The PDK used here is ASAP7 with modified .lib files: the timing, capacitance and power values were changed, while the .lef, .gds and wire RC files are unchanged. All results below are for the modified .lib, and differ from what the original PDK gives.

==> src/rtl/mem_access_unit_pkg.sv <==
// mem_pkg: shared encodings for the memory-stage load/store unit.
//   - access size codes presented by EX/MEM
//   - trunk (extension) mode codes, shared with the write-back extension stage
//   - FSM state encoding for mem_access_unit
package mem_pkg;

    localparam logic [1:0] SZ_BYTE = 2'd0;
    localparam logic [1:0] SZ_HALF = 2'd1;
    localparam logic [1:0] SZ_WORD = 2'd2;   // 2'd3 is also treated as a word

    localparam logic [2:0] TM_PASS   = 3'd0;
    localparam logic [2:0] TM_BYTE_S = 3'd1;
    localparam logic [2:0] TM_HALF_S = 3'd2;
    localparam logic [2:0] TM_BYTE_U = 3'd3;
    localparam logic [2:0] TM_HALF_U = 3'd4;

    typedef enum logic {
        ST_IDLE = 1'b0,
        ST_BUSY = 1'b1
    } mau_state_e;

    // Natural alignment: bytes never fault, halves need addr[0]=0,
    // words (and the size-3 alias) need addr[1:0]=0.
    function automatic logic addr_aligned(input logic [1:0] size, input logic [1:0] lo);
        case (size)
            SZ_BYTE: addr_aligned = 1'b1;
            SZ_HALF: addr_aligned = ~lo[0];
            default: addr_aligned = (lo == 2'b00);
        endcase
    endfunction

endpackage

==> src/rtl/mem_access_unit_if.sv <==
// mem_access_unit_if: data-memory port bundle (req/ack handshake).
//   dmem_req/we/addr/be/wdata : request side, driven by the load/store unit
//   dmem_ack/rdata            : completion side, driven by the memory
// Modports: master = load/store unit, slave = memory.
interface mem_access_unit_if;

    logic        dmem_req;
    logic        dmem_we;
    logic [31:0] dmem_addr;
    logic [3:0]  dmem_be;
    logic [31:0] dmem_wdata;
    logic        dmem_ack;
    logic [31:0] dmem_rdata;

    modport master (
        output dmem_req, dmem_we, dmem_addr, dmem_be, dmem_wdata,
        input  dmem_ack, dmem_rdata
    );

    modport slave (
        input  dmem_req, dmem_we, dmem_addr, dmem_be, dmem_wdata,
        output dmem_ack, dmem_rdata
    );

endinterface

==> src/rtl/mem_access_unit_byte_lane_align.sv <==
// byte_lane_align: purely combinational lane steering for the load/store unit.
//   i_size, i_addr_lo, i_unsigned : access shape (size code, addr[1:0], LBU/LHU)
//   i_wdata                       : store value in the low bits
//   i_rdata                       : word returned by memory
//   o_be, o_wdata                 : byte enables and lane-replicated store data
//   o_load_data, o_trunk_mode     : right-aligned load value and extension mode
module byte_lane_align
    import mem_pkg::*;
(
    input  logic [1:0]  i_size,
    input  logic [1:0]  i_addr_lo,
    input  logic        i_unsigned,
    input  logic [31:0] i_wdata,
    input  logic [31:0] i_rdata,
    output logic [3:0]  o_be,
    output logic [31:0] o_wdata,
    output logic [31:0] o_load_data,
    output logic [2:0]  o_trunk_mode
);

    logic [31:0] w_shifted;

    always_comb begin
        o_be         = 4'b1111;
        o_wdata      = i_wdata;
        w_shifted    = i_rdata;
        o_load_data  = i_rdata;
        o_trunk_mode = TM_PASS;
        case (i_size)
            SZ_BYTE: begin
                o_be         = 4'b0001 << i_addr_lo;
                o_wdata      = {4{i_wdata[7:0]}};
                w_shifted    = i_rdata >> {i_addr_lo, 3'b000};
                // Bits above the access width are cleared; sign/zero
                // extension happens downstream from o_trunk_mode.
                o_load_data  = {24'd0, w_shifted[7:0]};
                o_trunk_mode = i_unsigned ? TM_BYTE_U : TM_BYTE_S;
            end
            SZ_HALF: begin
                o_be         = i_addr_lo[1] ? 4'b1100 : 4'b0011;
                o_wdata      = {2{i_wdata[15:0]}};
                w_shifted    = i_rdata >> {i_addr_lo[1], 4'b0000};
                o_load_data  = {16'd0, w_shifted[15:0]};
                o_trunk_mode = i_unsigned ? TM_HALF_U : TM_HALF_S;
            end
            default: ;   // word: full enables, data passes straight through
        endcase
    end

endmodule

==> src/rtl/mem_access_unit.sv <==
// mem_access_unit: memory-stage load/store unit.
//   i_clk, i_rst_n           : clock, async active-low reset
//   i_ex_*                   : EX/MEM access (valid, read, write, size, unsigned, addr, wdata)
//   o_stall                  : hold EX/MEM and upstream while an access is outstanding
//   dmem                     : data-memory req/ack port (master side)
//   o_wb_valid               : one-cycle pulse when a load result is registered
//   o_wb_load_data           : right-aligned load data (held until next load)
//   o_wb_trunk_mode          : extension mode for the write-back stage
//   o_misaligned             : one-cycle pulse on a misaligned access
module mem_access_unit
    import mem_pkg::*;
(
    input  logic               i_clk,
    input  logic               i_rst_n,
    input  logic               i_ex_valid,
    input  logic               i_ex_mem_read,
    input  logic               i_ex_mem_write,
    input  logic [1:0]         i_ex_size,
    input  logic               i_ex_unsigned,
    input  logic [31:0]        i_ex_addr,
    input  logic [31:0]        i_ex_wdata,
    output logic               o_stall,
    mem_access_unit_if.master  dmem,
    output logic               o_wb_valid,
    output logic [31:0]        o_wb_load_data,
    output logic [2:0]         o_wb_trunk_mode,
    output logic               o_misaligned
);

    mau_state_e  r_state;
    logic        r_req;
    logic        r_we;
    logic [31:0] r_addr;
    logic [3:0]  r_be;
    logic [31:0] r_wdata;
    logic [1:0]  r_size;
    logic [1:0]  r_addr_lo;
    logic        r_unsigned;
    logic        r_wb_valid;
    logic [31:0] r_wb_load_data;
    logic [2:0]  r_wb_trunk_mode;
    logic        r_misaligned;

    logic        w_idle;
    logic        w_busy;
    logic        w_access;
    logic        w_aligned;
    logic        w_accept;
    logic        w_misalign;
    logic [1:0]  w_sel_size;
    logic [1:0]  w_sel_addr_lo;
    logic        w_sel_unsigned;
    logic [3:0]  w_be;
    logic [31:0] w_wdata;
    logic [31:0] w_load_data;
    logic [2:0]  w_trunk_mode;

    assign w_idle     = (r_state == ST_IDLE);
    assign w_busy     = (r_state == ST_BUSY);
    assign w_access   = i_ex_valid & (i_ex_mem_read | i_ex_mem_write);
    assign w_aligned  = addr_aligned(i_ex_size, i_ex_addr[1:0]);
    assign w_accept   = w_idle & w_access & w_aligned;
    assign w_misalign = w_idle & w_access & ~w_aligned;

    // Upstream may advance in the ack cycle, so stall drops as ack arrives.
    assign o_stall = w_accept | (w_busy & ~dmem.dmem_ack);

    // One steering instance serves both directions: store lanes are only
    // needed in IDLE (from EX/MEM), load alignment only in BUSY (latched).
    assign w_sel_size     = w_busy ? r_size     : i_ex_size;
    assign w_sel_addr_lo  = w_busy ? r_addr_lo  : i_ex_addr[1:0];
    assign w_sel_unsigned = w_busy ? r_unsigned : i_ex_unsigned;

    byte_lane_align u_align (
        .i_size       (w_sel_size),
        .i_addr_lo    (w_sel_addr_lo),
        .i_unsigned   (w_sel_unsigned),
        .i_wdata      (i_ex_wdata),
        .i_rdata      (dmem.dmem_rdata),
        .o_be         (w_be),
        .o_wdata      (w_wdata),
        .o_load_data  (w_load_data),
        .o_trunk_mode (w_trunk_mode)
    );

    always_ff @(posedge i_clk or negedge i_rst_n) begin
        if (!i_rst_n) begin
            r_state         <= ST_IDLE;
            r_req           <= 1'b0;
            r_we            <= 1'b0;
            r_addr          <= 32'd0;
            r_be            <= 4'd0;
            r_wdata         <= 32'd0;
            r_size          <= SZ_BYTE;
            r_addr_lo       <= 2'd0;
            r_unsigned      <= 1'b0;
            r_wb_valid      <= 1'b0;
            r_wb_load_data  <= 32'd0;
            r_wb_trunk_mode <= TM_PASS;
            r_misaligned    <= 1'b0;
        end else begin
            r_misaligned <= w_misalign;
            r_wb_valid   <= 1'b0;
            case (r_state)
                ST_IDLE: begin
                    // Any ack seen here belongs to nothing and is ignored.
                    if (w_accept) begin
                        r_state    <= ST_BUSY;
                        r_req      <= 1'b1;
                        r_we       <= ~i_ex_mem_read;   // read wins if both set
                        r_addr     <= {i_ex_addr[31:2], 2'b00};
                        r_be       <= w_be;
                        r_wdata    <= w_wdata;
                        r_size     <= i_ex_size;
                        r_addr_lo  <= i_ex_addr[1:0];
                        r_unsigned <= i_ex_unsigned;
                    end
                end
                ST_BUSY: begin
                    if (dmem.dmem_ack) begin
                        r_state <= ST_IDLE;
                        r_req   <= 1'b0;
                        if (!r_we) begin
                            r_wb_valid      <= 1'b1;
                            r_wb_load_data  <= w_load_data;
                            r_wb_trunk_mode <= w_trunk_mode;
                        end
                    end
                end
            endcase
        end
    end

    assign dmem.dmem_req   = r_req;
    assign dmem.dmem_we    = r_we;
    assign dmem.dmem_addr  = r_addr;
    assign dmem.dmem_be    = r_be;
    assign dmem.dmem_wdata = r_wdata;

    assign o_wb_valid      = r_wb_valid;
    assign o_wb_load_data  = r_wb_load_data;
    assign o_wb_trunk_mode = r_wb_trunk_mode;
    assign o_misaligned    = r_misaligned;

endmodule

==> src/flat_wrapper.sv <==
// flat-port wrapper written by rule: the top's interface ports become plain ports
module mem_access_unit_flat import mem_pkg::*;
  (i_clk, i_rst_n, i_ex_valid, i_ex_mem_read, i_ex_mem_write, i_ex_size, i_ex_unsigned, i_ex_addr, i_ex_wdata, o_stall, o_wb_valid, o_wb_load_data, o_wb_trunk_mode, o_misaligned, dmem_dmem_req, dmem_dmem_we, dmem_dmem_addr, dmem_dmem_be, dmem_dmem_wdata, dmem_dmem_ack, dmem_dmem_rdata);
  mem_access_unit_if dmem_i ();
  input  logic i_clk;
  input  logic i_rst_n;
  input  logic i_ex_valid;
  input  logic i_ex_mem_read;
  input  logic i_ex_mem_write;
  input  logic [1:0] i_ex_size;
  input  logic i_ex_unsigned;
  input  logic [31:0] i_ex_addr;
  input  logic [31:0] i_ex_wdata;
  output logic o_stall;
  output logic o_wb_valid;
  output logic [31:0] o_wb_load_data;
  output logic [2:0] o_wb_trunk_mode;
  output logic o_misaligned;
  output wire logic [$bits(dmem_i.dmem_req)-1:0] dmem_dmem_req;
  output wire logic [$bits(dmem_i.dmem_we)-1:0] dmem_dmem_we;
  output wire logic [$bits(dmem_i.dmem_addr)-1:0] dmem_dmem_addr;
  output wire logic [$bits(dmem_i.dmem_be)-1:0] dmem_dmem_be;
  output wire logic [$bits(dmem_i.dmem_wdata)-1:0] dmem_dmem_wdata;
  input wire logic [$bits(dmem_i.dmem_ack)-1:0] dmem_dmem_ack;
  input wire logic [$bits(dmem_i.dmem_rdata)-1:0] dmem_dmem_rdata;
  assign dmem_dmem_req = dmem_i.dmem_req;
  assign dmem_dmem_we = dmem_i.dmem_we;
  assign dmem_dmem_addr = dmem_i.dmem_addr;
  assign dmem_dmem_be = dmem_i.dmem_be;
  assign dmem_dmem_wdata = dmem_i.dmem_wdata;
  assign dmem_i.dmem_ack = dmem_dmem_ack;
  assign dmem_i.dmem_rdata = dmem_dmem_rdata;
  mem_access_unit u_core (.i_clk(i_clk), .i_rst_n(i_rst_n), .i_ex_valid(i_ex_valid), .i_ex_mem_read(i_ex_mem_read), .i_ex_mem_write(i_ex_mem_write), .i_ex_size(i_ex_size), .i_ex_unsigned(i_ex_unsigned), .i_ex_addr(i_ex_addr), .i_ex_wdata(i_ex_wdata), .o_stall(o_stall), .dmem(dmem_i), .o_wb_valid(o_wb_valid), .o_wb_load_data(o_wb_load_data), .o_wb_trunk_mode(o_wb_trunk_mode), .o_misaligned(o_misaligned));
endmodule
==> config.mk <==
export PLATFORM = asap7
export DESIGN_NAME = mem_access_unit_flat
export DESIGN_NICKNAME = d
export VERILOG_FILES = /design/src/rtl/mem_access_unit_pkg.sv /design/src/rtl/mem_access_unit_if.sv /design/src/rtl/mem_access_unit_byte_lane_align.sv /design/src/rtl/mem_access_unit.sv /design/src/flat_wrapper.sv
export SDC_FILE = /design/constraint.sdc
export NUM_CORES = 1
export LEC_CHECK = 0
export BUFFER_PORTS_ARGS = -buffer_cell BUFx3_ASAP7_75t_R
export CAP_MARGIN = 20
export CORE_MARGIN = 1
export CORE_UTILIZATION = 54
export CORNER = TC
export CTS_BUF_LIST = BUFx4_ASAP7_75t_R
export DETAILED_ROUTE_END_ITERATION = 8
export HOLD_SLACK_MARGIN = 10.0
export PLACE_DENSITY = 0.84
export SKIP_CTS_REPAIR_TIMING = 1
export SLEW_MARGIN = 20
export SYNTH_ARGS = -nofsm -noshare
export SYNTH_HDL_FRONTEND = slang
export SYNTH_HIERARCHICAL = 1
export SYNTH_MINIMUM_KEEP_SIZE = 0
export SYNTH_SLANG_ARGS = --single-unit
export TC_NLDM_LIB_FILES = /design/modified/asap7sc7p5t_AO_RVT_TT_nldm_211120.lib /design/modified/asap7sc7p5t_INVBUF_RVT_TT_nldm_220122.lib /design/modified/asap7sc7p5t_OA_RVT_TT_nldm_211120.lib /design/modified/asap7sc7p5t_SIMPLE_RVT_TT_nldm_211120.lib /design/modified/asap7sc7p5t_SEQ_RVT_TT_nldm_220123.lib
export TNS_END_PERCENT = 5
==> constraint.sdc <==
# times in ps, capacitances in fF
create_clock -name i_clk -period 380 [get_ports i_clk]
set_input_delay 57 -clock i_clk [delete_from_list [all_inputs] [get_ports i_clk]]
set_output_delay 57 -clock i_clk [all_outputs]
set_load 0.5 [all_outputs]
==> asap7_excerpts/config.mk <==
# Some lines of asap7/config.mk
# The design's config.mk overrides what is set with ?=.
export DONT_USE_CELLS          = *x1p*_ASAP7* *xp*_ASAP7*
export DONT_USE_CELLS          += SDF* ICG*
export IO_PLACER_H             ?= M4
export IO_PLACER_V             ?= M5
export PLACE_DENSITY ?= 0.60
export MIN_ROUTING_LAYER       ?= M2
export MIN_CLK_ROUTING_LAYER   ?= M4
export MAX_ROUTING_LAYER       ?= M7
==> asap7_excerpts/tech.lef <==
# Some lines of asap7/lef/asap7_tech_1x_201209.lef
LAYER M1
  TYPE ROUTING ;
  DIRECTION VERTICAL ;
  PITCH 0.036 ;
  WIDTH 0.018 ;
END M1
LAYER M2
  TYPE ROUTING ;
  DIRECTION HORIZONTAL ;
  WIDTH 0.018 ;
  PITCH 0.045 0.036 ;
END M2
LAYER M3
  TYPE ROUTING ;
  DIRECTION VERTICAL ;
  PITCH 0.036 ;
  WIDTH 0.018 ;
END M3
LAYER M4
  TYPE ROUTING ;
  DIRECTION HORIZONTAL ;
  PITCH 0.048 ;
  WIDTH 0.024 ;
END M4
LAYER M5
  TYPE ROUTING ;
  DIRECTION VERTICAL ;
  PITCH 0.048 ;
  WIDTH 0.024 ;
END M5
LAYER M6
  TYPE ROUTING ;
  DIRECTION HORIZONTAL ;
  PITCH 0.064 ;
  WIDTH 0.032 ;
END M6
LAYER M7
  TYPE ROUTING ;
  DIRECTION VERTICAL ;
  PITCH 0.064 ;
  WIDTH 0.032 ;
  TYPE ROUTING ;
  DIRECTION VERTICAL ;
END M7
# Some lines of asap7/lef/asap7sc7p5t_28_R_1x_220121a.lef
SITE asap7sc7p5t
  CLASS CORE ;
  SIZE 0.054 BY 0.270 ;
END asap7sc7p5t
==> asap7_excerpts/setRC.tcl <==
# Some lines of asap7/setRC.tcl
# kohm/um and fF/um, for estimates until the routed wires are extracted.
set_layer_rc -layer M2 -resistance 4.62311E-02 -capacitance 1.84542E-01
set_layer_rc -layer M3 -resistance 3.63251E-02 -capacitance 1.53955E-01
set_layer_rc -layer M4 -resistance 2.03083E-02 -capacitance 1.89434E-01
set_layer_rc -layer M5 -resistance 1.93005E-02 -capacitance 1.71593E-01
set_layer_rc -layer M6 -resistance 1.18619E-02 -capacitance 1.76146E-01
set_layer_rc -layer M7 -resistance 1.25311E-02 -capacitance 1.47030E-01
set_wire_rc -signal -resistance 3.23151E-02 -capacitance 1.73323E-01
set_wire_rc -clock -resistance 5.13971E-02 -capacitance 1.44549E-01
==> asap7_excerpts/modified/cells.lib <==
/* Modified .lib (not the original ASAP7 values) */
/* An excerpt, not the whole library; the values are the modified ones that the flow read. Cells:
   for some kinds of gate, the type with the most total area after synthesis of the first run. It
   also covers part of the worst setup path after synthesis of the first run. Some of that path's
   arcs have their delay table, with only the index points near the path's slews and loads. Where
   several tables fit an arc's edges, the slowest sets its delay; tables that set no delay on this
   path are left out. The other tables are samples, cut to their first index points. Units and
   nominal conditions, the same in each file, are given once. Everything else is left out. */
/* /design/modified/asap7sc7p5t_AO_RVT_TT_nldm_211120.lib (modified) */
library (asap7sc7p5t_AO_RVT_TT_nldm_211120) {
  delay_model : table_lookup;
  capacitive_load_unit (1,ff);
  leakage_power_unit : "1pW";
  time_unit : "1ps";
  voltage_unit : "1V";
  nom_voltage : 0.7;
  lu_table_template (delay_template_7x7_x1) {
    variable_1 : input_net_transition;
    variable_2 : total_output_net_capacitance;
  }
  power_lut_template (power_template_7x7_x1) {
    variable_1 : input_transition_time;
    variable_2 : total_output_net_capacitance;
  }
  cell (AO21x1_ASAP7_75t_R) {
    area : 0.08748;
    leakage_power () {
      value : 215.973;
    }
    pin (Y) {
      direction : output;
      function : "(A1 * A2) + (B)";
      timing () {
        related_pin : "B";
        timing_sense : positive_unate;
        timing_type : combinational;
        when : "(!A1 * A2)";
        cell_rise (delay_template_7x7_x1) {
          index_1 ("5, 10");
          index_2 ("0.72, 1.44");
          values ( \
            "15.2641, 18.6881", \
            "17.2212, 20.6519" \
          );
        }
      }
      internal_power () {
        related_pin : "B";
        when : "(!A1 * !A2)";
        rise_power (power_template_7x7_x1) {
          index_1 ("5, 10");
          index_2 ("0.72, 1.44, 2.88");
          values ( \
            "0.119265, 0.124049, 0.127965", \
            "0.114356, 0.11887, 0.12293" \
          );
        }
      }
    }
    pin (A1) {
      direction : input;
      capacitance : 0.544905;
    }
    pin (A2) {
      direction : input;
      capacitance : 0.55862;
    }
    pin (B) {
      direction : input;
      capacitance : 0.559322;
    }
  }
}
/* /design/modified/asap7sc7p5t_INVBUF_RVT_TT_nldm_220122.lib (modified) */
library (asap7sc7p5t_INVBUF_RVT_TT_nldm_211120) {
  lu_table_template (delay_template_7x7_x1) {
    variable_1 : input_net_transition;
    variable_2 : total_output_net_capacitance;
  }
  cell (BUFx2_ASAP7_75t_R) {
    area : 0.0729;
    leakage_power () {
      value : 144.612;
    }
    pin (Y) {
      direction : output;
      function : "A";
      timing () {
        related_pin : "A";
        timing_sense : positive_unate;
        timing_type : combinational;
        cell_rise (delay_template_7x7_x1) {
          index_1 ("10, 20, 40, 80");
          index_2 ("2.88, 5.76");
          values ( \
            "13.5562, 17.3123", \
            "15.5641, 19.2364", \
            "18.9344, 22.645", \
            "23.4777, 27.2152" \
          );
        }
      }
    }
    pin (A) {
      direction : input;
      capacitance : 0.55565;
    }
  }
  cell (INVx1_ASAP7_75t_R) {
    area : 0.04374;
    leakage_power () {
      value : 78.7846;
    }
    pin (Y) {
      direction : output;
      function : "!A";
      timing () {
        related_pin : "A";
        timing_sense : negative_unate;
        timing_type : combinational;
        cell_rise (delay_template_7x7_x1) {
          index_1 ("5, 10, 20");
          index_2 ("1.44, 2.88");
          values ( \
            "8.46348, 13.3949", \
            "9.98967, 14.8891", \
            "13.131, 18.2016" \
          );
        }
      }
    }
    pin (A) {
      direction : input;
      capacitance : 0.706718;
    }
  }
}
/* /design/modified/asap7sc7p5t_OA_RVT_TT_nldm_211120.lib (modified) */
library (asap7sc7p5t_OA_RVT_TT_nldm_211120) {
  lu_table_template (delay_template_7x7_x1) {
    variable_1 : input_net_transition;
    variable_2 : total_output_net_capacitance;
  }
  cell (OA211x2_ASAP7_75t_R) {
    area : 0.11664;
    leakage_power () {
      value : 221.824;
    }
    pin (Y) {
      direction : output;
      function : "(A1 * B * C) + (A2 * B * C)";
      timing () {
        related_pin : "A1";
        timing_sense : positive_unate;
        timing_type : combinational;
        cell_rise (delay_template_7x7_x1) {
          index_1 ("5, 10");
          index_2 ("1.44, 2.88, 5.76");
          values ( \
            "16.411, 19.0227, 23.3833", \
            "17.29, 19.905, 24.2604" \
          );
        }
      }
    }
    pin (A1) {
      direction : input;
      capacitance : 0.419759;
    }
    pin (A2) {
      direction : input;
      capacitance : 0.444541;
    }
    pin (B) {
      direction : input;
      capacitance : 0.338678;
    }
    pin (C) {
      direction : input;
      capacitance : 0.34783;
    }
  }
}
/* /design/modified/asap7sc7p5t_SIMPLE_RVT_TT_nldm_211120.lib (modified) */
library (asap7sc7p5t_SIMPLE_RVT_TT_nldm_211120) {
  lu_table_template (delay_template_7x7_x1) {
    variable_1 : input_net_transition;
    variable_2 : total_output_net_capacitance;
  }
  power_lut_template (power_template_7x7_x1) {
    variable_1 : input_transition_time;
    variable_2 : total_output_net_capacitance;
  }
  cell (AND4x1_ASAP7_75t_R) {
    area : 0.10206;
    leakage_power () {
      value : 125.294;
    }
    pin (Y) {
      direction : output;
      function : "(A * B * C * D)";
      timing () {
        related_pin : "D";
        timing_sense : positive_unate;
        timing_type : combinational;
        cell_rise (delay_template_7x7_x1) {
          index_1 ("10, 20, 40");
          index_2 ("0.72, 1.44");
          values ( \
            "21.9578, 24.953", \
            "23.0799, 26.0702", \
            "24.9525, 27.9823" \
          );
        }
      }
      internal_power () {
        related_pin : "D";
        rise_power (power_template_7x7_x1) {
          index_1 ("5, 10, 20");
          index_2 ("0.72, 1.44, 2.88");
          values ( \
            "0.109025, 0.112885, 0.117928", \
            "0.10558, 0.109332, 0.114292", \
            "0.100978, 0.104563, 0.109369" \
          );
        }
      }
    }
    pin (A) {
      direction : input;
      capacitance : 0.636243;
    }
    pin (B) {
      direction : input;
      capacitance : 0.591197;
    }
    pin (C) {
      direction : input;
      capacitance : 0.587755;
    }
    pin (D) {
      direction : input;
      capacitance : 0.607524;
    }
  }
  cell (NAND2x1_ASAP7_75t_R) {
    area : 0.08748;
    leakage_power () {
      value : 121.343;
    }
    pin (Y) {
      direction : output;
      function : "(!A) + (!B)";
      timing () {
        related_pin : "A";
        timing_sense : negative_unate;
        timing_type : combinational;
        cell_rise (delay_template_7x7_x1) {
          index_1 ("5, 10");
          index_2 ("0.72, 1.44");
          values ( \
            "7.47151, 9.60574", \
            "8.7066, 10.9109" \
          );
        }
      }
    }
    pin (A) {
      direction : input;
      capacitance : 0.910968;
    }
    pin (B) {
      direction : input;
      capacitance : 0.911105;
    }
  }
  cell (NOR2x1_ASAP7_75t_R) {
    area : 0.08748;
    leakage_power () {
      value : 94.3722;
    }
    pin (Y) {
      direction : output;
      function : "(!A * !B)";
      timing () {
        related_pin : "A";
        timing_sense : negative_unate;
        timing_type : combinational;
        cell_rise (delay_template_7x7_x1) {
          index_1 ("5, 10, 20");
          index_2 ("0.72, 1.44, 2.88");
          values ( \
            "5.7926, 7.54369, 10.9934", \
            "6.73104, 8.49596, 11.9636", \
            "8.22103, 10.1849, 13.6711" \
          );
        }
      }
    }
    pin (A) {
      direction : input;
      capacitance : 1.1015;
    }
    pin (B) {
      direction : input;
      capacitance : 1.1189;
    }
  }
  cell (OR2x2_ASAP7_75t_R) {
    area : 0.08748;
    leakage_power () {
      value : 138.171;
    }
    pin (Y) {
      direction : output;
      function : "(A) + (B)";
      timing () {
        related_pin : "A";
        timing_sense : positive_unate;
        timing_type : combinational;
        cell_rise (delay_template_7x7_x1) {
          index_1 ("40, 80");
          index_2 ("1.44, 2.88");
          values ( \
            "34.6149, 38.5799", \
            "44.1432, 48.2447" \
          );
        }
      }
    }
    pin (A) {
      direction : input;
      capacitance : 0.456045;
    }
    pin (B) {
      direction : input;
      capacitance : 0.468688;
    }
  }
  cell (TIEHIx1_ASAP7_75t_R) {
    area : 0.04374;
    leakage_power () {
      value : 1.58707;
    }
    pin (H) {
      direction : output;
      function : "1";
    }
  }
  cell (XOR2x2_ASAP7_75t_R) {
    area : 0.16038;
    leakage_power () {
      value : 392.444;
    }
    pin (Y) {
      direction : output;
      function : "(A * !B) + (!A * B)";
      timing () {
        related_pin : "A";
        timing_sense : positive_unate;
        timing_type : combinational;
        when : "!B";
        cell_rise (delay_template_7x7_x1) {
          index_1 ("5, 10, 20");
          index_2 ("1.44, 2.88");
          values ( \
            "19.7097, 23.0524", \
            "20.7419, 24.0823", \
            "22.6557, 25.9805" \
          );
        }
      }
    }
    pin (A) {
      direction : input;
      capacitance : 0.782711;
    }
    pin (B) {
      direction : input;
      capacitance : 0.826226;
    }
  }
}
/* /design/modified/asap7sc7p5t_SEQ_RVT_TT_nldm_220123.lib (modified) */
library (asap7sc7p5t_SEQ_RVT_TT_nldm_220123) {
  lu_table_template (delay_template_7x7) {
    variable_1 : input_net_transition;
    variable_2 : total_output_net_capacitance;
  }
  power_lut_template (passive_power_template_7x1) {
    variable_1 : input_transition_time;
  }
  cell (DFFASRHQNx1_ASAP7_75t_R) {
    area : 0.37908;
    leakage_power () {
      value : 470.345;
    }
    pin (QN) {
      direction : output;
      function : "IQN";
      timing () {
        related_pin : "CLK";
        timing_sense : non_unate;
        timing_type : rising_edge;
        cell_fall (delay_template_7x7) {
          index_1 ("5, 10");
          index_2 ("0.72, 1.44");
          values ( \
            "55.9784, 62.2023", \
            "57.8097, 64.048" \
          );
        }
      }
    }
    pin (CLK) {
      direction : input;
      capacitance : 0.55085;
      internal_power () {
        when : "(!D * !RESETN * !SETN * !QN)";
        rise_power (passive_power_template_7x1) {
          index_1 ("5, 10");
          values ( \
            "0.408531, 0.404085" \
          );
        }
      }
    }
    pin (D) {
      direction : input;
      capacitance : 0.668398;
    }
    pin (RESETN) {
      direction : input;
      capacitance : 0.88035;
    }
    pin (SETN) {
      direction : input;
      capacitance : 1.28455;
    }
    ff (IQN,IQNN) {
      clear : "!SETN";
      clocked_on : "CLK";
      next_state : "!D";
      preset : "!RESETN";
    }
  }
}
(results with the modified .lib)
Yosys cells after proc, flatten, opt, wreduce, memory -nomap -nowiden
Cells that the tools add are included.

Equal/unequal tests: 4. Shift operators: 3. Multiplexer cells: 20. Bitwise logic cells: 13. Reductions and logical operators: 6.

Operator list (number): 32-bit one-hot mux with 2 select lines (2); 32-bit by 5-bit >> shifter with 16-bit output (1); 32-bit by 5-bit >> shifter with 8-bit output (1); 1-bit two-way mux (8); 4-bit one-hot mux with 2 select lines (1); 2-bit logical NOT (3); 2-bit two-way mux (3); 1-bit inverter (6); 1-bit one-hot mux with 2 select lines (3); 3-bit one-hot mux with 2 select lines (1); 1-bit bitwise AND (5); 2-bit by 1-bit equality test with 1-bit output, second input constant (2); 4-bit two-way mux (1); 2-bit != test, second input constant (2); 2-bit AND reduction (2); 1-bit by 2-bit left shift with 4-bit output, first input constant (1); 3-bit two-way mux (1); 3-bit AND reduction (1); 1-bit OR (2).

Bits in registers: 111. Input port bits: 105. Output and inout bits: 108. Logic and storage cells: 59.

Logic depth before layout (Yosys ltp)
Gate-level depths: netlist of the first run.

Word-level depth: 6. Gate-level depth with buffers: 11. Depth with buffers taken out: 8.

Hierarchy
The synthesis of the first run kept the hierarchy.

By module, submodules not included: mem_access_unit (instances 1, cells each 516, area each 74.518 um^2, seq. area each 42.078 um^2); byte_lane_align (instances 1, cells each 159, area each 14.507 um^2, seq. area each 0.000 um^2).

Least setup slack after synthesis of the first run
No wires, ideal clock.

Path kind: reg2reg. Start point: register u_core.r_state. End point: register u_core.r_wb_load_data[14] (netlist: u_core/o_wb_load_data[14]). Arrival time: 288.4 ps. Required time: 357.8 ps. Slack: 69.4 ps. Cell stages (with the launch flop): 12. Clock period less this slack: 310.6 ps. Cells stage by stage: DFFASRHQNx1 BUFx6f INVx1 BUFx2 AO21x1 OR2x2 BUFx6f BUFx2 AND3x1 AO21x1 AND4x1 AO21x1.

Longest elaborated chain between the ends: 3. Elaborated cells between the ends (all ways): 7. Those cells by class: eq/ne: 1; shift: 1; mux: 3; reduce/logical: 2.

Ends and longest elaborated chain: from (decl) (RTL line mem_access_unit.sv:30) `mau_state_e r_state;`; from (signal assigned) (RTL line mem_access_unit.sv:88) `r_state <= ST_IDLE;`; from (signal assigned) (RTL line mem_access_unit.sv:108) `r_state <= ST_BUSY;`; from (signal assigned) (RTL line mem_access_unit.sv:121) `r_state <= ST_IDLE;`; 2-bit two-way mux (*) (RTL line mem_access_unit.sv:70) `assign w_sel_size = w_busy ? r_size : i_ex_size;`; net u_core.w_sel_size[0] (RTL line mem_access_unit.sv:50) `logic [1:0] w_sel_size;`; 2-bit by 1-bit equality test with 1-bit output or 2-bit logical NOT (tied branches) (RTL line mem_access_unit_byte_lane_align.sv:29) `case (i_size)`; 32-bit one-hot mux with 2 select lines (*) (RTL line mem_access_unit_byte_lane_align.sv:29); net u_core.w_load_data[14] (RTL line mem_access_unit.sv:55) `logic [31:0] w_load_data;`; to (signal assigned) (RTL line mem_access_unit.sv:125) `r_wb_load_data <= w_load_data;`; to (decl) (RTL line mem_access_unit.sv:40) `logic [31:0] r_wb_load_data;`.

Mark *: on every way through the listed nets, which the timed path passes. The rest lies on a longest branch. A chain may end at the register's enable or synchronous reset.

Final worst setup path of the first run
Start point: register u_core.r_state. End point: register u_core.r_wb_load_data[3] (netlist: u_core/o_wb_load_data[3]).

Same word-level chain as after synthesis.

The excerpt's cells in the synthesized netlist of the first run
Instances and area: DFFASRHQNx1 (number 111, area of all instances 42.078 um^2); AO21x1 (number 159, area of all instances 13.909 um^2); AND4x1 (number 104, area of all instances 10.614 um^2); INVx1 (number 119, area of all instances 5.205 um^2); BUFx2 (number 51, area of all instances 3.718 um^2); NAND2x1 (number 4, area of all instances 0.350 um^2); OR2x2 (number 3, area of all instances 0.262 um^2); OA211x2 (number 2, area of all instances 0.233 um^2); NOR2x1 (number 2, area of all instances 0.175 um^2); XOR2x2 (number 1, area of all instances 0.160 um^2); TIEHIx1 (number 1, area of all instances 0.044 um^2); types not in the excerpt (19) (number 118, area of all instances 12.276 um^2); all cells (number 675, area of all instances 89.025 um^2).

Cell delays on the worst setup path before layout of the first run
No wires, ideal clock.

Path kind: reg2reg. Clock arrival at the launching flip-flop: 0.0 ps.

Arcs: DFFASRHQNx1 (timing arc CLK -> QN, edges rise -> fall, slew at the input 0.0 ps, output load 1.25 fF, arc delay 58.7 ps, arrival at the output 58.7 ps); BUFx6f (timing arc A -> Y, edges fall -> fall, slew at the input 27.9 ps, output load 5.41 fF, arc delay 15.6 ps, arrival at the output 74.3 ps); INVx1 (timing arc A -> Y, edges fall -> rise, slew at the input 6.9 ps, output load 2.81 fF, arc delay 13.7 ps, arrival at the output 88.1 ps); BUFx2 (timing arc A -> Y, edges rise -> rise, slew at the input 23.1 ps, output load 5.58 fF, arc delay 19.5 ps, arrival at the output 107.6 ps); AO21x1 (timing arc A2 -> Y, edges rise -> rise, slew at the input 17.2 ps, output load 4.70 fF, arc delay 41.1 ps, arrival at the output 148.7 ps); OR2x2 (timing arc A -> Y, edges rise -> rise, slew at the input 49.6 ps, output load 1.25 fF, arc delay 36.4 ps, arrival at the output 185.1 ps); BUFx6f (timing arc A -> Y, edges rise -> rise, slew at the input 13.4 ps, output load 9.36 fF, arc delay 13.8 ps, arrival at the output 198.8 ps); BUFx2 (timing arc A -> Y, edges rise -> rise, slew at the input 11.0 ps, output load 5.65 fF, arc delay 17.4 ps, arrival at the output 216.2 ps); AND3x1 (timing arc B -> Y, edges rise -> rise, slew at the input 17.4 ps, output load 0.55 fF, arc delay 17.9 ps, arrival at the output 234.1 ps); AO21x1 (timing arc B -> Y, edges rise -> rise, slew at the input 8.2 ps, output load 0.61 fF, arc delay 16.0 ps, arrival at the output 250.1 ps); AND4x1 (timing arc D -> Y, edges rise -> rise, slew at the input 11.8 ps, output load 0.55 fF, arc delay 21.5 ps, arrival at the output 271.6 ps); AO21x1 (timing arc B -> Y, edges rise -> rise, slew at the input 9.5 ps, output load 0.67 fF, arc delay 16.8 ps, arrival at the output 288.4 ps).

Arrival time: 288.4 ps. Required time: 357.8 ps. Slack: 69.4 ps.

(results with the modified .lib)
==> results of run 1 <==
-- sequential cells by signal, indices dropped and copies added, names as in the netlist --
name,flops
u_core/dmem.dmem_req,1
u_core/o_misaligned,1
u_core/dmem.dmem_addr,30
u_core/o_wb_valid,1
u_core/dmem.dmem_wdata,32
u_core/dmem.dmem_we,1
u_core/r_unsigned,1
u_core/r_addr_lo,2
u_core/o_wb_trunk_mode,3
u_core/o_wb_load_data,32
u_core/dmem.dmem_be,4
u_core/r_state,1
u_core/r_size,2
-- per-stage QoR --
stage | util | power [mW] | hold WS, ps | setup WS, ps | instances
floorplan | - | 1.06 | 34.4 | 69.4 | 786
global placement | 0.680 | 1.26 | 63.8 | 49.8 | 1035
detailed placement | 0.683 | 1.27 | 59.1 | 40.8 | 1036
CTS | 0.699 | 1.47 | 8.18 | 39.6 | 1052
global route | 0.699 | 1.51 | 13.4 | 23.7 | 1053
finish | 0.699 | 1.47 | 14.4 | 34.4 | 1053
-- cell type report --
| cell class | instances | area, µm² |
|---|---|---|
| clock buffer | 9 | 0.919 |
| clock inverter | 7 | 1.65 |
| fill | 882 | 48.9 |
| inverter | 122 | 5.51 |
| multi-input combinational | 370 | 35.4 |
| sequential | 111 | 42.1 |
| tap | 94 | 2.74 |
| tie | 113 | 4.94 |
| timing repair buffer | 227 | 20.3 |
-- Yosys cell counts, drive strengths merged --
cell type / n
OR3: 2
OA22: 1
AOI211: 1
OR2: 3
AND2: 62
TIEHI: 1
AND4: 104
OAI21: 1
NAND2: 4
AO32: 2
AO222: 8
AND3: 11
NAND3: 1
INV: 122
AOI21: 6
AO21: 159
DFFASRHQN: 111
BUF: 70
NOR2: 2
OA211: 2
XOR2: 1
TIELO: 1
-- power groups by stage --
stage / logic, mW / registers (mW) / clock network, mW
6_report: 0.548 / 0.707 / 0.218
5_1_grt: 0.573 / 0.712 / 0.227
4_1_cts: 0.548 / 0.708 / 0.219
3_5_place_dp: 0.546 / 0.722 / 0
3_3_place_gp: 0.542 / 0.720 / 0
2_1_floorplan: 0.340 / 0.718 / 0
-- worst paths after layout --
check | cells past startpoint | start | to
max in group asynchronous | 3 | i_rst_n | u_core/dmem.dmem_wdata[22]
worst min register to register | 1 | u_core/dmem.dmem_wdata[4] | u_core/dmem.dmem_wdata[4]
worst max register to register | 9 | u_core/r_state | u_core/o_wb_load_data[3]
worst max-delay path | 9 | u_core/r_state | u_core/o_wb_load_data[3]
worst min-delay path | 2 | i_rst_n | u_core/o_wb_load_data[26]
min in group i_clk | 2 | i_ex_size[0] | u_core/r_size[0]
-- critical path, cell delays in order, from the launching register on --
cell	delay (ps)
DFFASRHQNx1	62
BUFx3	18
INVx1	21
AO21x1	55
INVx4	21
NAND2x1	17
AO21x1	48
AO222x2	42
AND4x1	23
AO21x1	19
-- cells by family (layout without fill, tap and decap cells) --
logic type	after synthesis	count (layout)	synth area share
buf+inv	192	365	0.129
simple gates	189	189	0.206
compound gates	180	180	0.190
flops	111	111	0.473
other cells	2	113	0.000983
xor+xnor	1	1	0.00180
-- per-layer routing --
layer  part of all wire  track usage
M6                    0            0
M5                0.068       0.0578
M2                 0.34        0.284
M3                 0.46        0.219
M4                 0.13       0.0353
M7                    0            0
==> results.yml, run 1 <==
detailed_routing:
  routed_wl_mm: 2.23
  wirelength_m2_um: 765
  wl_per_cell_um: 2.11
  viasPerCell: 7.08
  drcViolationCount: 0
  drt_iter0_markers: 271
  drtPass1Iterations: 4
  ant_nets: 0
  wl_m4_um: 291
  vias: 7459
  m3WireLength_mm: 1.02
sta:
  setup_violations: 0
  fmax_ghz: 2.89
  fin_setup_tns_ps: 0
  finalClockSkew_ps: 5.33
  final.period_utilization: 0.910
  rsz0062_at_grt: "false"
  slew_headroom: 0.575
  timing.final.crit_period_ps: 346
  final-hold-violation-count: 0
  drv_slew: 0
  tightestPinTransition_ps: 136
clock_tree:
  cts_made_buffers: 9
  cts_buffer_depth: 2
  insertion_delay_ps: 44
  tritoncts: "done"
  cts.reportedPaths.clkPinSlew_ps: 24
  root_buffer: "BUFx4"
  h-tree-depth: 3
  cts_sinks: 111
synthesis:
  synthTopCellsByArea: "DFFASRHQNx1, AO21x1, AND4x1"
  ys.warnings.count: 34
  synth_top_area_frac: 0.473
  syn_inst: 675
  yosysTopAreaCell: "DFFASRHQNx1"
  synthDistinctLibCells: 30
  synth.cell_area_um2: 89.0
  ys_seq_elements: 111
  yosysSeqAreaShare: 0.473
  synth.avg_cell_area_um2: 0.132
pwr:
  p_int_mw: 1.04
  p_comb_frac: 0.372
  clock_power_share: 0.148
  vdd_drop_max_mv: 3.73
  p_per_area_mw_per_mm2: 13000
  p_sw_frac: 0.295
  seq_power_share: 0.480
  p_sw_uw: 434
  p_leak_nw: 115
cells_and_area:
  final_common_cell: "BUFx3"
  fin_area_um2: 114
  drive_gt1_frac: 0.338
  nets: 1059
  layout_common_cells: "BUFx3, AO21x1, INVx1, DFFASRHQNx1, TIEHIx1"
  area_growth_pct: 27.5
  antenna_cells: 0
place:
  place_hpwl_mm: 1.61
  port_buffers: 210
  place_congestion: 0.608
  postPlaceCellArea_um2: 111
setup_path:
  required_ps: 404
  regToRegSetupSlack_ps: 34
  crit_type: "register to register"
  end_kind: "register"
  cp_data_arrival_time_ps: 370
  crit_fanout: 10
  startpoint_type: "register"
die:
  initial_core_util: 0.548
  fp.dieArea_um2: 220
  rows: 47
  io_pins: 213
  core_um2: 162
  dieHeight_um: 14.8
  die_w_um: 14.8
grt:
  grt_pass1_wl_mm: 3.45
  grt_max_degree: 67
  first_global_vias: 6608
  grt_overflow: 0
  track_usage: 0.120
flow_run:
  drv_cap: 0
min_path:
  worstHoldPathType: "input pin to asynchronous set/reset pin"
run_status:
  status: "finished clean"
Power figures use the tool's default switching activity.
==> run 2, diff against run 1 <==
ABC_AREA = 1   (was unset)
CORE_UTILIZATION = 56   (was 54)
PLACE_DENSITY = 0.85   (was 0.84)
(results with the modified .lib)
==> results.yml, run 2 <==
run_status:
  status: "finished clean"
detailed_routing:
  wl_per_cell_um: 1.83
  drtPass1Iterations: 3
  viasPerCell: 6.11
  vias: 7305
  drcViolationCount: 0
  drt_iter0_markers: 192
  routed_wl_mm: 2.19
  wl_m4_um: 248
  wirelength_m2_um: 796
  m3WireLength_mm: 1.01
  ant_nets: 0
grt:
  track_usage: 0.112
  grt_pass1_wl_mm: 3.44
  busiest_layer: "M2"
  first_global_vias: 6803
  grt_overflow: 0
  use_m4: 0.0359
  m3_usage: 0.202
  m2_usage: 0.269
  grt_max_degree: 74
sta:
  final-hold-violation-count: 0
  finalClockSkew_ps: 3.26
  fin_setup_tns_ps: 0
  setup_violations: 0
  final.period_utilization: 0.789
  rsz0062_at_grt: "false"
  drv_slew: 0
  tightestPinTransition_ps: 172
  timing.final.crit_period_ps: 300
  fmax_ghz: 3.34
  slew_headroom: 0.463
cells_and_area:
  area_growth_pct: 22.8
  multi_input_area_um2: 41.8
  nets: 1197
  fillCellCount: 943
  drive_gt1_frac: 0.263
  antenna_cells: 0
  layout_common_cells: "INVx1, OAI21x1, BUFx3, DFFASRHQNx1, TIEHIx1"
  final_common_cell: "INVx1"
  final_cells: 1195
  area.sequential_um2: 42.1
  fin_util: 0.703
clock_tree:
  root_buffer: "BUFx4"
  cts_sinks: 111
  cts.reportedPaths.clkPinSlew_ps: 21
  insertion_delay_ps: 41
  h-tree-depth: 3
  cts_made_buffers: 9
  tritoncts: "done"
  cts_buffer_depth: 2
synthesis:
  synthTopCellsByArea: "DFFASRHQNx1, OAI21x1, INVx1"
  synth.avg_cell_area_um2: 0.127
  synth_top_flop_cell: "DFFASRHQNx1"
  synth_top_area_frac: 0.415
  ys_seq_elements: 111
  synth.cell_area_um2: 101
  post-synth-top-count-cell: "INVx1"
  yosysTopAreaCell: "DFFASRHQNx1"
  async_flop_share: 1.00
  synthDistinctLibCells: 26
  synth.cells.most_frequent: "INVx1, OAI21x1, DFFASRHQNx1, NAND2x1, BUFx6f"
  ys.warnings.count: 34
  syn_inst: 799
  yosysSeqAreaShare: 0.415
min_path:
  hold_start: "i_ex_mem_read"
  worstHoldPathType: "input pin to register"
die:
  dieHeight_um: 15.5
  core_um2: 177
  fp.dieArea_um2: 239
  io_pins: 213
  die_w_um: 15.5
  initial_core_util: 0.572
  rows: 49
setup_path:
  crit_fanout: 28
  cp-startpoint: "u_core/r_state"
  required_ps: 418
  crit_type: "register to register"
  startpoint_type: "register"
  cp_data_arrival_time_ps: 337
  end_kind: "register"
  reg2reg_from: "u_core/r_state"
flow_run:
  drv_cap: 0
pwr:
  total_power_mw: 1.58
  p_int_mw: 1.07
  p_leak_nw: 113
  p_sw_frac: 0.323
  clock_power_share: 0.117
  p_comb_frac: 0.432
  vdd_drop_max_mv: 3.57
  seq_power_share: 0.451
  p_sw_uw: 510
  p_per_area_mw_per_mm2: 12700
place:
  place_hpwl_mm: 1.65
  place_congestion: 0.570
  port_buffers: 210
  dp_cells: 1175
[run 2: final timing paths]
kind                            slack (ps)                         to  cells after the start
worst max register to register          80     u_core/dmem.dmem_be[1]                     11
worst min register to register          55       u_core/dmem.dmem_req                      1
min in group asynchronous               20  u_core/o_wb_load_data[25]                      3
worst max-delay path                    80     u_core/dmem.dmem_be[1]                     11
max in group asynchronous              249  u_core/dmem.dmem_addr[26]                      5
worst min-delay path                    14        u_core/dmem.dmem_we                      2
[run 2: power groups by stage]
stage	combinational, mW	clock [mW]	sequential (mW)
2_1_floorplan	0.488	0	0.722
3_3_place_gp	0.677	0	0.724
3_5_place_dp	0.683	0	0.726
4_1_cts	0.685	0.185	0.713
5_1_grt	0.719	0.195	0.716
6_report	0.683	0.185	0.712
[run 2: kinds of logic after synthesis]
family / Yosys count / share of synthesized area
flip-flops: 111 / 0.415
buffers and inverters: 309 / 0.173
AO/OA/AOI/OAI: 249 / 0.283
other: 2 / 0.000862
AND/OR/NAND/NOR: 128 / 0.128
[run 2: critical path, stage by stage (launching register included)]
cell and delay [ps]:
DFFASRHQNx1 69, BUFx3 22, NOR2x1 8, AO21x1 24, BUFx3 23, INVx2 39
OAI21x1 40, INVx5 24, OA21x2 17, INVx2 5, INVx1 7, OAI21x1 6
[run 2: through the flow]
stage	instance area [µm²]	hold WS [ps]	worst slack (ps)
final	125	14.1	80.4
after detailed placement	122	55.9	85.7
after global placement	122	55.9	91.5
after global routing	125	10.8	69.2
after floorplan	106	34.4	131
after CTS	124	12.4	85.3
[run 2: cell type report]
cell class | instances | share of cell area
tie | 113 | 0.0397
tap | 98 | 0.0229
multi-input combinational | 377 | 0.335
timing repair buffer | 222 | 0.160
clock buffer | 10 | 0.00819
clock inverter | 6 | 0.00351
inverter | 258 | 0.0923
sequential | 111 | 0.338
[run 2: per-layer routing]
layer,vias up,share of wire
M4,135,0.11
M6,0,0
M1,2836,-
M2,3829,0.36
M7,-,0
M5,0,0.062
M3,505,0.46
